`src/rtl/tick_gen_pkg.sv`:
```
// tick_gen_pkg: shared constants for the tick generator.
//   - default channel count / counter width
//   - channel index names for the legacy five-output divider roles
//   - default_div(): reset divisor per channel
//   - sel_w(): width of the channel-select bus (minimum 1)
package tick_gen_pkg;

  localparam int NUM_CH_DEF = 5;
  localparam int CNT_W_DEF  = 27;
  localparam int MAX_CH     = 16;

  localparam int CH_DCLK  = 0;
  localparam int CH_SEG   = 1;
  localparam int CH_SCORE = 2;
  localparam int CH_PLR   = 3;
  localparam int CH_GAME  = 4;

  // Channels past the five named ones come up dividing by 4.
  function automatic logic [31:0] default_div(input int ch);
    case (ch)
      CH_DCLK:  return 32'd4;
      CH_SEG:   return 32'd131072;
      CH_SCORE: return 32'd50000000;
      CH_PLR:   return 32'd5000000;
      CH_GAME:  return 32'd1000000;
      default:  return 32'd4;
    endcase
  endfunction

  function automatic int sel_w(input int n);
    return (n > 1) ? $clog2(n) : 1;
  endfunction

endpackage

```
`src/rtl/tick_gen_chan.sv`:
```
// tick_chan: one tick-generator channel.
//   Counter, active divisor, pending divisor + flag, registered tick and
//   (with TICK_GEN_SQ_EN) a square-wave flop toggled on each tick.
// Ports:
//   clk, clr_n      clock, async active-low reset
//   en              global enable (low: freeze, tick forced low)
//   ch_en           channel enable (low: counter cleared, pending applied)
//   sync_restart    phase-align: counter/tick/sq cleared, pending applied
//   wr, wr_val      divisor write for this channel
//   tick            one-cycle pulse per period
//   sq              50% square wave (TICK_GEN_SQ_EN only)
module tick_chan
  import tick_gen_pkg::*;
#(
  parameter int               CNT_W   = CNT_W_DEF,
  parameter logic [CNT_W-1:0] DEF_DIV = 4
) (
  input  logic             clk,
  input  logic             clr_n,
  input  logic             en,
  input  logic             ch_en,
  input  logic             sync_restart,
  input  logic             wr,
  input  logic [CNT_W-1:0] wr_val,
  output logic             tick
`ifdef TICK_GEN_SQ_EN
  ,
  output logic             sq
`endif
);

  logic [CNT_W-1:0] cnt, div, pend, last;
  logic             pv;
  logic             wrap;

  // Divisors 0 and 1 both mean "every cycle": last count is 0.
  assign last = (div == '0) ? '0 : div - CNT_W'(1);
  assign wrap = (cnt == last);

  always_ff @(posedge clk or negedge clr_n) begin
    if (!clr_n) begin
      cnt  <= '0;
      tick <= 1'b0;
      div  <= DEF_DIV;
      pend <= DEF_DIV;
      pv   <= 1'b0;
    end else if (sync_restart || (en && !ch_en)) begin
      // Restart or disabled channel: nothing in flight, so a new divisor
      // can take effect at once (a same-cycle write wins over older pend).
      cnt  <= '0;
      tick <= 1'b0;
      if (wr) begin
        div  <= wr_val;
        pend <= wr_val;
        pv   <= 1'b0;
      end else if (pv) begin
        div <= pend;
        pv  <= 1'b0;
      end
    end else if (!en) begin
      tick <= 1'b0;
      if (wr) begin
        pend <= wr_val;
        pv   <= 1'b1;
      end
    end else begin
      if (wrap) begin
        cnt  <= '0;
        tick <= 1'b1;
        if (pv) begin
          div <= pend;
          pv  <= 1'b0;
        end
      end else begin
        cnt  <= cnt + CNT_W'(1);
        tick <= 1'b0;
      end
      // A write landing on a wrap edge waits for the following wrap.
      if (wr) begin
        pend <= wr_val;
        pv   <= 1'b1;
      end
    end
  end

`ifdef TICK_GEN_SQ_EN
  always_ff @(posedge clk or negedge clr_n) begin
    if (!clr_n)                   sq <= 1'b0;
    else if (sync_restart)        sq <= 1'b0;
    else if (en && ch_en && wrap) sq <= ~sq;
  end
`endif

endmodule

```
`src/rtl/tick_gen.sv`:
```
// tick_gen: parametrised multi-channel tick generator.
//   Emits single-cycle enable pulses per channel from clk; divisors are
//   reprogrammable at run time and change only at a period boundary.
//   Optional square-wave outputs when TICK_GEN_SQ_EN is defined.
// Ports:
//   clk, clr_n              clock, async active-low reset
//   en                      global enable
//   ch_en[NUM_CH]           per-channel enable
//   sync_restart            phase-align all channels
//   div_wr, div_sel, div_val divisor write (div_sel >= NUM_CH ignored)
//   tick[NUM_CH]            per-channel tick pulse
//   sq[NUM_CH]              per-channel square wave (TICK_GEN_SQ_EN)
module tick_gen
  import tick_gen_pkg::*;
#(
  parameter int NUM_CH = NUM_CH_DEF,
  parameter int CNT_W  = CNT_W_DEF
) (
  input  logic                     clk,
  input  logic                     clr_n,
  input  logic                     en,
  input  logic [NUM_CH-1:0]        ch_en,
  input  logic                     sync_restart,
  input  logic                     div_wr,
  input  logic [sel_w(NUM_CH)-1:0] div_sel,
  input  logic [CNT_W-1:0]         div_val,
  output logic [NUM_CH-1:0]        tick
`ifdef TICK_GEN_SQ_EN
  ,
  output logic [NUM_CH-1:0]        sq
`endif
);

  localparam int SEL_W = sel_w(NUM_CH);

  logic [NUM_CH-1:0] wr;

  for (genvar i = 0; i < NUM_CH; i++) begin : g_ch
    // Out-of-range selects match no channel, so the write is dropped.
    assign wr[i] = div_wr && (div_sel == SEL_W'(i));

    tick_chan #(
      .CNT_W  (CNT_W),
      .DEF_DIV(CNT_W'(default_div(i)))
    ) u_chan (
      .clk         (clk),
      .clr_n       (clr_n),
      .en          (en),
      .ch_en       (ch_en[i]),
      .sync_restart(sync_restart),
      .wr          (wr[i]),
      .wr_val      (div_val),
      .tick        (tick[i])
`ifdef TICK_GEN_SQ_EN
      ,
      .sq          (sq[i])
`endif
    );
  end

endmodule
```
`config.mk`:
```
export PLATFORM = asap7
export DESIGN_NAME = tick_gen
export DESIGN_NICKNAME = d
export VERILOG_FILES = /design/src/rtl/tick_gen_pkg.sv /design/src/rtl/tick_gen_chan.sv /design/src/rtl/tick_gen.sv
export SDC_FILE = /design/constraint.sdc
export NUM_CORES = 1
export LEC_CHECK = 0
export BUFFER_PORTS_ARGS = -buffer_cell BUFx2_ASAP7_75t_R
export CORE_AREA = 2 2 33.9 34.1
export CORNER = BC
export CTS_BUF_LIST = BUFx2_ASAP7_75t_R BUFx4_ASAP7_75t_R BUFx8_ASAP7_75t_R
export CTS_CLUSTER_SIZE = 8
export DETAILED_ROUTE_END_ITERATION = 10
export DIE_AREA = 0 0 35.9 36.1
export PLACE_DENSITY = 0.6
export SETUP_SLACK_MARGIN = 5.0
export SLEW_MARGIN = 20
export SYNTH_ARGS = -nofsm -noshare
export SYNTH_HDL_FRONTEND = slang
export SYNTH_SLANG_ARGS = --single-unit
```
`constraint.sdc`:
```
# times in ps, capacitances in fF
create_clock -name clk -period 1115 [get_ports clk]
set_input_delay 334.5 -clock clk [delete_from_list [all_inputs] [get_ports clk]]
set_output_delay 334.5 -clock clk [all_outputs]
set_load 2 [all_outputs]
```
==> results.md, run 1 <==
- Worst-case reg-to-reg path depth: 12
- CTS tree: built
- Finished Cell Area: 431 um^2
- Final period utilization: 61.1%
- Simple-Gate Fraction of Synth Area: between 20% and 30%
- Nets: roughly 3200
- Num CTS Buffers: 58
- R2r startpoint: g_ch[0].u_chan.div[0]
- Largest net degree at the start of global routing: roughly 120
- Outcome: complete, no violations
- Syn Inst Count: ~2900
- Sw Share: a little over a third
- Rel. slew slack: a little over a quarter
- Via/cell ratio: approximately 8.4
- Dominant cell type by area after synthesis: DFFASRHQNx1
- CP Data Arrival Time: roughly 740 ps
- Hold Worst Slack: roughly 44 ps
- Critical path's largest stage delay: between 100 and 150 ps
- DRC errors left: 0
- Hold EP: g_ch[0].u_chan.div[12]
- Psw: 0.642 mW
- CP endpoint kind: flip-flop
- Vias after detailed routing: slightly below 30000
- Number of distinct library cells after synthesis: between 40 and 50
- Starting density of the core: between 30% and 40%
- Drt first-iter violations: between 900 and 1000
- H-tree levels: 2
- Post-CTS Hold Buffers: 0
- Flop2flop setup slack: between 400 and 500 ps
- Wirelength, routed: 9.92 mm
- Core Region: 1010 um^2
- Vias in the first global route: 24900
- CTS root buf: BUFx8
- Critical path class: in2reg
- Setup bufs post-CTS: 0
- FF+latch area: between 150 and 200 um^2
- Post_cts resized: 0
- Hold depth: 1
- Unrepaired setup endpoints after global routing: false
- Main flop type after synthesis: DFFASRHQNx1
- Placed Area: around 420 um^2
- Post-route ant nets: 0
- Min-delay worst type: reg2reg
- Worst EP required: between 1000 and 1500 ps
- Critical path launch point type: input pin
- Final core occ: 42.6%
- Die ar.: between 1000 and 1500 um^2
- Compound-cell area share of the yosys netlist: around 20%
- CP Max Fanout: 56
- GRT Util Overall: about 9%
- First-pass GRT wire length: 14.7 mm
- Ranking of synthesized cells by area: DFFASRHQNx1 (39%), XNOR2x2 (5.4%), AO21x1 (4.4%)
- Cell family with most CP delay: simple AND/OR/NAND/NOR gates
- Sink Count: 415
- Logic pwr share: between 30% and 40%
- Top-level I/O count: 45
- Largest family of logic cells by synthesized area: simple AND/OR/NAND/NOR gates
- Worst hold start: g_ch[0].u_chan.div[12]
- Clock skew: about 7 ps
- Clock power frac: around 25%
- Max-slew violations: 0
- Cell area after synthesis: between 400 and 500 um^2
- Ant. Diodes: 0
- Fmax achieved: around 1500 MHz
- Clock Latency Late Sink: between 70 and 80 ps
- WP buf/inv: 3
- Maximum VDD drop: roughly 1.4 mV
- Die height: roughly 36 um
- PD cells: 4140 nW/um^2
- Total gr overflow: 0
- Share of layout cells above drive strength 1: between 20% and 30%
- Share of the yosys chip area belonging to registers: between 30% and 40%
- Clk slew on worst S/H paths: 10 ps
- Port bufs: 44
- #FFs+latches synth: just over 400
- Iteration count of the initial detailed-routing pass: 5
- Sequential power share: roughly two fifths
- Multi-input gate area: approximately 220 um^2
- Worst-path cell chain: BUFx2, INVx1, AND4x1, BUFx3, AND2x2, NOR2x1, AOI22x1, OA22x2
- Actual slew at the worst max-slew pin: about 240 ps
- Endpoints failing hold: 0
- Post-DP HPWL: approximately 7.0 mm
- Max cap viols: 0
- Min Tclk post-route: approximately 700 ps
- RR Endpoint: g_ch[0].u_chan.div[16]
- Die width: around 36 um
- Area grow syn2layout: 6.78%
- Fillcell total: approximately 5300
- Setup TNS: 0 ps
- Yosys warns: 1
- Avg Cell Area, Syn: between 0.1 and 0.15 um^2
- Wirelength per Cell: between 2 and 3 um
- Setup violators final: 0
- CP max stage cell: NOR2x1
- Clock Tree Buf Depth: 3
- FP Rows: approximately 120
- Yosys top cell area share: approximately two fifths
- Share of synthesized flip-flops with an asynchronous set or reset: 100%
- Leakage power: about 220 nW
- Routability congestion estimate from global placement: 0.590
- Xor/xnor cell area share of the yosys netlist: under 10%
- Internal: about 1.1 mW
- Adder-Cell Fraction of Synth Area: less than 1%
## worst reg2reg max path: stages (launching register included)
cell	delay [ps]
DFFASRHQNx1	63
AND4x1	64
AND5x2	71
AND3x1	73
OA211x2	42
AOI21x1	10
OR4x1	29
OR5x1	39
OA21x2	83
AOI21x1	84
BUFx6f	31
BUFx12	26
OAI22x1	15
## metrics by stage
stage | cells | total power, mW | setup WS [ps]
floorplan | 3275 | 1.26 | 447
global placement | 3402 | 1.33 | 378
detailed placement | 3405 | 1.34 | 378
CTS | 3471 | 1.79 | 457
global route | 3475 | 1.85 | 438
finish | 3475 | 1.79 | 434
## cell usage after synthesis, types with 5 or more instances
cell	number
AND4x1	106
AOI211x1	6
BUFx3	20
NAND3x1	29
BUFx6f	5
XOR2x2	70
AO22x1	25
AND2x2	134
OR3x1	122
NOR3x1	16
OR5x1	39
AND3x1	195
OAI21x1	50
NOR2x1	171
OA22x2	44
AOI21x1	63
AND5x1	44
DFFASRHQNx1	415
NAND2x1	121
OR4x1	65
OA211x2	18
INVx1	207
AO21x1	205
OA21x2	72
AOI22x1	82
AO32x1	89
OAI22x1	46
XNOR2x2	135
BUFx2	197
OR2x2	43
## kinds of logic (layout without fill, tap and decap cells)
kind of cell / after synthesis / count (layout)
AOI/OAI and AO/OA: 713 / 713
DFF: 415 / 415
xor gates and xnor gates: 207 / 207
and+or+nand+nor: 1092 / 1092
other: 1 / 415
adders and majority gates: 1 / 1
buffers and inverters: 432 / 336
## flip-flops by register name, summed over array words and instances (netlist names)
signal	flops
g_ch.u_chan.cnt	135
g_ch.u_chan.pend	135
g_ch.u_chan.pv	5
g_ch.u_chan.div	135
g_ch.u_chan.tick	5
## routing by layer
metal	global-route usage, %	vias up	routed length (um)
M7	0	-	0
M6	0.00470	0	6
M5	1.70	8	230
M4	2.20	157	972
M3	17.8	1655	4860
M2	21.8	17000	3850
M1	-	10500	-
## worst max path at each step
stage | cells after the start | to | startpoint | slack [ps]
CTS | 12 | g_ch[0].u_chan.cnt[26] | en | 457
detailed placement | 8 | g_ch[1].u_chan.div[25] | div_sel[1] | 378
global placement | 8 | g_ch[1].u_chan.div[25] | div_sel[2] | 378
global route | 8 | g_ch[1].u_chan.div[22] | div_sel[1] | 438
floorplan | 11 | g_ch[0].u_chan.cnt[26] | sync_restart | 447
finish | 8 | g_ch[1].u_chan.div[25] | div_sel[2] | 434
## layout make-up
| cell class | instances | share of cell area, % |
|---|---|---|
| multi-input combinational | 2013 | 51.1 |
| tie | 415 | 4.21 |
| tap | 296 | 2.00 |
| sequential | 415 | 36.5 |
| clock buffer | 62 | 2.44 |
| inverter | 208 | 2.11 |
| clock inverter | 4 | 0.189 |
| timing repair buffer | 62 | 1.46 |
## power groups by stage
| stage | Sequential [mW] | Clock [mW] | Combinational, mW |
|---|---|---|---|
| 2_1_floorplan | 0.675 | 0 | 0.585 |
| 3_3_place_gp | 0.735 | 0 | 0.599 |
| 3_5_place_dp | 0.735 | 0 | 0.601 |
| 4_1_cts | 0.727 | 0.458 | 0.603 |
| 5_1_grt | 0.736 | 0.480 | 0.632 |
| 6_report | 0.727 | 0.452 | 0.608 |
## cell usage in the layout (no fill, tap or decap), drive strengths merged, types with 107 or more instances in the layout
master	count
OR3	122
TIEHI	415
NAND2	123
DFFASRHQN	415
AND3	195
AND4	107
INV	210
AO21	205
XNOR2	137
NOR2	171
BUF	124
AND2	135
Note: power is estimated with default switching activity, not from simulation.
==> run 2: changes to the inputs <==
--- a/config.mk
+++ b/config.mk
@@ -5,13 +5,14 @@
 export SDC_FILE = /design/constraint.sdc
 export NUM_CORES = 1
 export LEC_CHECK = 0
+export ABC_AREA = 1
 export BUFFER_PORTS_ARGS = -buffer_cell BUFx2_ASAP7_75t_R
-export CORE_AREA = 2 2 33.9 34.1
+export CORE_AREA = 2 2 36.6 36.8
 export CORNER = BC
 export CTS_BUF_LIST = BUFx2_ASAP7_75t_R BUFx4_ASAP7_75t_R BUFx8_ASAP7_75t_R
 export CTS_CLUSTER_SIZE = 8
 export DETAILED_ROUTE_END_ITERATION = 10
-export DIE_AREA = 0 0 35.9 36.1
+export DIE_AREA = 0 0 38.6 38.8
 export PLACE_DENSITY = 0.6
 export SETUP_SLACK_MARGIN = 5.0
 export SLEW_MARGIN = 20
==> constraint.sdc (replaced) <==
# times in ps, capacitances in fF
create_clock -name clk -period 627 [get_ports clk]
set_input_delay 188.1 -clock clk [delete_from_list [all_inputs] [get_ports clk]]
set_output_delay 188.1 -clock clk [all_outputs]
set_load 2 [all_outputs]
==> run 2 against run 1 <==
  * Critical path depth grew 4
  * Worst setup slack lost 300 ps
  * Final cell count grew 29%
  * Non-clock buffer count grew 23
  * Via count grew 13%
  * Register-to-register slack lost 330 ps
  * Design area grew 18%
  * Flip-flop and latch count is the same
  * Critical endpoint is now g_ch[4].u_chan.div[2]
==> results.md, run 2 <==
- Outcome: complete, no violations
- Maximum VDD drop: roughly 3.0 mV
- #FFs+latches synth: approximately 420
- Unrepaired setup endpoints after global routing: false
- Sink Count: roughly 420
- Clock Tree Buf Depth: 3
- Biggest regs: g_ch.u_chan.cnt x135, g_ch.u_chan.div x135, g_ch.u_chan.pend x135
- Total gr overflow: 0
- Clk slew on worst S/H paths: 11 ps
- Most common cell after layout, fill and taps aside: NAND2x1
- Max-slew violations: 0
- Vias after detailed routing: approximately 33000
- Wirelength, routed: about 11 mm
- Adder-Cell Fraction of Synth Area: 0%
- GRT Util Overall: about 8.6%
- H-tree levels: 2
- DRC errors left: 0
- Share of the yosys chip area belonging to registers: between 30% and 40%
- CP Data Arrival Time: 550 ps
- Min-delay worst type: reg2reg
- Core Region: 1190 um^2
- Post-route ant nets: 0
- Post_cts resized: 0
- Starting density of the core: between 30% and 40%
- Final period utilization: 78.9%
- Critical path class: in2reg
- Compound-cell area share of the yosys netlist: between 10% and 20%
- Cell with the most instances after synthesis: NAND2x1
- First-pass GRT wire length: 16.5 mm
- Syn Inst Count: between 3000 and 4000
- Top-level I/O count: between 40 and 50
- Via/cell ratio: between 7 and 8
- Setup TNS: 0 ps
- Post-CTS Hold Buffers: 0
- Area grow syn2layout: 6.88%
- Clock skew: around 7 ps
- Xor/xnor cell area share of the yosys netlist: between 8 and 9%
- Rel. slew slack: between 20% and 30%
- CTS tree: built
- Share of synthesized flip-flops with an asynchronous set or reset: 100%
- Worst EP required: just under 700 ps
- Min Tclk post-route: just under 500 ps
- Placed insts: ~4400
- Simple-Gate Fraction of Synth Area: 36.1%
- Drt first-iter violations: about 770
- Main flop type after synthesis: DFFASRHQNx1
- Iteration count of the initial detailed-routing pass: 4
- Num CTS Buffers: 58
- Port bufs: 44
- Number of distinct library cells after synthesis: 38
- Max cap viols: 0
- CP Max Fanout: 37
- CTS root buf: BUFx8
- Setup violators final: 0
- Vias in the first global route: approximately 29000
- Fillcell total: about 6300
- Nets: 4206
- Die width: about 39 um
- Critical path launch point type: input pin
- Routability congestion estimate from global placement: 0.577
- Most frequent cells in the layout: NAND2x1 (550), INVx1 (514), NOR2x1 (510)
- Die ar.: 1500 um^2
- Dominant cell type by area after synthesis: DFFASRHQNx1
- CP endpoint kind: flip-flop
- Actual slew at the worst max-slew pin: roughly 230 ps
- PD cells: around 8400 nW/um^2
- Ant. Diodes: 0
- Finished Layout Cells: between 4000 and 5000
- Share of layout cells above drive strength 1: 14.2%
- Post-DP HPWL: 8.00 mm
- Setup bufs post-CTS: 0
- Avg Cell Area, Syn: between 0.1 and 0.15 um^2
- Ranking of synthesized cells by area: DFFASRHQNx1 (33%), NAND2x1 (10%), NOR2x1 (9.4%)
- FP Rows: around 130
- Wirelength per Cell: roughly 2.4 um
- Fmax achieved: ~2000 MHz
- Leakage power: between 200 and 300 nW
- Yosys top cell area share: 33.1%
- Clock Latency Late Sink: between 70 and 80 ps
- Die height: ~39 um
- Endpoints failing hold: 0
- Multi-input gate area: ~280 um^2
- Yosys warns: 1
- Cell area after synthesis: roughly 480 um^2
- Post-synth top cells: NAND2x1 (552), INVx1 (514), NOR2x1 (510)
- Total Power: 4.24 mW
- FF+latch area: 157 um^2
- Largest net degree at the start of global routing: between 90 and 100
- Largest family of logic cells by synthesized area: simple AND/OR/NAND/NOR gates
run 2: cell types whose count changed in the layout (fill, tap and decap cells not counted), moves of 76 or more:
cell | before | now
XOR2x2 | 70 | 229
AND3x1 | 195 | 344
OAI21x1 | 50 | 142
AND4x1 | 103 | 27
NAND3x1 | 29 | 110
INVx1 | 207 | 514
XNOR2x2 | 135 | 12
NOR2x1 | 171 | 510
NAND2x1 | 121 | 550
OR3x1 | 122 | 1
AOI21x1 | 63 | 144
run 2: area by class of cell:
type | count | share of cell area [%]
clock inverter | 3 | 0.207
clock buffer | 65 | 2.14
sequential | 415 | 31.0
multi-input combinational | 2676 | 55.3
inverter | 515 | 4.44
tap | 321 | 1.84
timing repair buffer | 85 | 1.52
tie | 415 | 3.57
run 2: worst paths after layout:
check	from	endpoint	slack (ps)	depth (start not counted)
max in group asynchronous	clr_n	g_ch[4].u_chan.pend[17]	310	3
setup / recovery	en	g_ch[4].u_chan.div[2]	132	12
min in group asynchronous	clr_n	g_ch[1].u_chan.cnt[12]	115	1
setup reg to reg	g_ch[3].u_chan.div[0]	g_ch[3].u_chan.div[17]	149	17
hold reg to reg	g_ch[2].u_chan.pv	g_ch[2].u_chan.pv	38	1
hold / removal	g_ch[2].u_chan.pv	g_ch[2].u_chan.pv	38	1
run 2: power by group:
| group | total (mW) | leakage, nW | internal [mW] | switching, mW |
|---|---|---|---|---|
| Clock | 0.825 | 9.70 | 0.447 | 0.377 |
| Sequential | 1.11 | 44.9 | 0.943 | 0.164 |
| Combinational | 2.31 | 209 | 0.991 | 1.32 |
run 2: kinds of logic after synthesis:
group / Yosys count
buffers and inverters: 684
xor gates and xnor gates: 241
and+or+nand+nor: 1774
AOI/OAI and AO/OA: 661
DFF: 415
other: 1
run 2: critical path: stages:
cell and delay [ps]:
BUFx2 21, INVx1 32, NAND2x2 22, BUFx6f 26, NAND2x1 40, INVx1 10, BUFx3 27, NAND2x1 26
NAND2x2 12, NAND3x2 56, NOR2x1 22, NOR2x1 11
run 2: through the flow:
step	area, um^2	hold slack, ps	worst slack [ps]	util, %
2_1_floorplan	493	36.4	166	-
3_3_place_gp	496	37.5	79.7	41.6
3_5_place_dp	496	37.8	81.6	41.6
4_1_cts	507	38.1	157	42.6
5_1_grt	508	38.9	131	42.6
6_report	508	37.9	132	42.6
run 2: per-layer routing:
metal,track usage [%],wire length [um],vias to the layer above
M1,-,-,12400
M2,21.8,4560,18900
M3,17.2,5350,1564
M4,1.54,833,137
M5,1.27,208,0
M6,0,0,0
M7,0,0,-
==> run 3: changes to the inputs <==
--- a/config.mk
+++ b/config.mk
@@ -13,7 +13,7 @@
 export CTS_CLUSTER_SIZE = 8
 export DETAILED_ROUTE_END_ITERATION = 10
 export DIE_AREA = 0 0 38.6 38.8
-export PLACE_DENSITY = 0.6
+export PLACE_DENSITY = 0.62
 export SETUP_SLACK_MARGIN = 5.0
 export SLEW_MARGIN = 20
 export SYNTH_ARGS = -nofsm -noshare
==> constraint.sdc (replaced) <==
# times in ps, capacitances in fF
create_clock -name clk -period 430 [get_ports clk]
set_input_delay 129 -clock clk [delete_from_list [all_inputs] [get_ports clk]]
set_output_delay 129 -clock clk [all_outputs]
set_load 2 [all_outputs]
==> run 3 against run 2 <==
  * Power rose by 47%
  * Worst setup slack got worse by 110 ps
  * Global-route usage rose by 0.13 points
  * Critical path type is now reg2reg
  * Die area did not move
  * Largest power group unchanged
  * Combinational power rose by 49%
  * Clock power rose by 47%
  * First-iteration DRC count fell by 10%
==> results.md, run 3 (synthesis gave the netlist of run 2 again) <==
- Wirelength per Cell: approximately 2.4 um
- Area grow syn2layout: 8.30%
- Die width: between 30 and 40 um
- Critical path class: reg2reg
- Setup violators final: 0
- H-tree levels: 2
- Setup bufs post-CTS: 0
- Post-DP HPWL: ~8.3 mm
- Fmax achieved: 2440 MHz
- Via/cell ratio: 7.31
- FP Rows: approximately 130
- Most frequent cells in the layout: NAND2x1 (550), INVx1 (514), NOR2x1 (510)
- CP Data Arrival Time: around 470 ps
- Iteration count of the initial detailed-routing pass: 4
- Endpoints failing hold: 0
- Rel. slew slack: a little over 50%
- Total Power: about 6.3 mW
- CP max stage cell: DFFASRHQNx1
- DRC errors left: 0
- Core Region: around 1200 um^2
- Min-delay worst type: reg2reg
- Flop2flop setup slack: between 20 and 25 ps
- Vias in the first global route: 29800
- DR WL M4: roughly 1000 um
- RR Endpoint: g_ch[0].u_chan.div[18]
- Max cap viols: 0
- Most common cell after layout, fill and taps aside: NAND2x1
- CTS root buf: BUFx8
- Final WS setup: roughly 20 ps
- Place WS: ~12 ps
- Largest net degree at the start of global routing: between 50 and 60
- Wirelength, routed: ~11 mm
- Final period utilization: 95.3%
- Routability congestion estimate from global placement: ~0.58
- Top-level I/O count: 45
- Critical path launch point type: flip-flop
- Clock Tree Buf Depth: 3
- Cell family with most CP delay: simple AND/OR/NAND/NOR gates
- First-pass GRT wire length: roughly 17 mm
- Critical path's largest stage delay: 56 ps
- M3 Wirelength: about 5.4 mm
- Unrepaired setup endpoints after global routing: false
- Nets: around 4300
- WP buf/inv: 4
- Starting density of the core: between 30% and 40%
- Post_cts resized: 0
- Total gr overflow: 0
- Hold EP: g_ch[2].u_chan.pv
- Port bufs: 44
- Ant. Diodes: 0
- Share of layout cells above drive strength 1: 15.6%
- CTS tree: built
- Hold depth: 1
- Worst EP required: slightly below 500 ps
- Setup TNS: 0 ps
- Max-slew violations: 0
- CP Max Fanout: 16
- Biggest regs: g_ch.u_chan.cnt x135, g_ch.u_chan.div x135, g_ch.u_chan.pend x135
- Worst hold start: g_ch[2].u_chan.pv
- Post-route ant nets: 0
- Die ar.: roughly 1500 um^2
- Worst-case reg-to-reg path depth: 18
- Hold Worst Slack: around 38 ps
- CP endpoint kind: flip-flop
- Finished Layout Cells: 4567
- Drt first-iter violations: about 700
- Sink Count: roughly 420
- Num CTS Buffers: 59
- Fillcell total: between 6000 and 7000
- Maximum VDD drop: ~4.5 mV
- Post-route M2 wirelength: ~4.4 mm
- Post-CTS Hold Buffers: 0
- Min Tclk post-route: 410 ps
- Actual slew at the worst max-slew pin: 154 ps
- Placed insts: 4496
- Worst-path cell chain: NAND2x2, NOR2x2, NAND2x2, NOR2x2, NAND3x2, BUFx6f, BUFx6f, NAND2x2, XOR2x2, INVx1, NOR2x1, NAND2x1, NOR3x1, NAND2x1, AOI21x1, BUFx6f, AOI21x1, NOR2x2
- Clock Latency Late Sink: roughly 74 ps
- GRT Util Overall: about 8.7%
- Outcome: complete, no violations
- Vias after detailed routing: around 33000
- R2r startpoint: g_ch[0].u_chan.div[0]
- Leakage power: 272 nW
- Clk slew on worst S/H paths: ~11 ps
- Die height: between 30 and 40 um
- PD cells: between 10000 and 15000 nW/um^2
- Clock skew: around 5.7 ps
==> run 3: per-layer routing <==
| metal | part of all wire [%] | track usage [%] | up-vias |
|---|---|---|---|
| M7 | 0 | 0 | - |
| M6 | 0 | 0 | 0 |
| M5 | 2.6 | 1.60 | 0 |
| M4 | 9.0 | 1.61 | 160 |
| M3 | 49 | 17.5 | 1700 |
| M2 | 40 | 21.8 | 18900 |
| M1 | - | - | 12600 |
==> run 3: layout make-up <==
class,count,area [um^2],area share [%]
well taps,321,9.36,1.82
flip-flops and latches,415,157,30.6
clock inverters,6,0.991,0.193
clock buffers,65,11.0,2.13
multi-input cells,2676,281,54.6
repair buffers,154,14.4,2.81
inverters,515,22.6,4.39
tie cells,415,18.2,3.53
==> run 3: worst max-delay path by stage <==
stage / start / endpoint / slack, ps / depth (start not counted)
after floorplan: en / g_ch[1].u_chan.cnt[21] / 28 / 13
after global placement: sync_restart / g_ch[1].u_chan.cnt[21] / 13 / 14
after detailed placement: en / g_ch[1].u_chan.cnt[21] / 12 / 14
after CTS: g_ch[0].u_chan.div[0] / g_ch[0].u_chan.div[24] / 27 / 17
after global routing: g_ch[0].u_chan.div[0] / g_ch[0].u_chan.div[19] / 7 / 17
final: g_ch[0].u_chan.div[0] / g_ch[0].u_chan.div[18] / 20 / 18
==> run 3: report_power, final <==
part | leakage, nW | total [mW] | internal [mW] | switching [mW]
sequential | 44.9 | 1.59 | 1.38 | 0.218
combinational | 217 | 3.45 | 1.48 | 1.96
clock | 9.89 | 1.21 | 0.661 | 0.551
total | 272 | 6.25 | 3.52 | 2.73
==> run 3: worst reg2reg max path, stage delays in order, from the launching register on <==
cell and delay [ps]:
DFFASRHQNx1 56, NAND2x2 22, NOR2x2 22, NAND2x2 23
NOR2x2 17, NAND3x2 36, BUFx6f 27, BUFx6f 19
NAND2x2 11, XOR2x2 27, INVx1 8, NOR2x1 9
NAND2x1 9, NOR3x1 13, NAND2x1 9, AOI21x1 30
BUFx6f 30, AOI21x1 19, NOR2x2 10
==> run 3: through the flow <==
stage	util, %	area (um^2)
floorplan	-	493
global placement	42.1	503
detailed placement	42.1	503
CTS	43.1	515
global route	43.1	515
finish	43.1	515
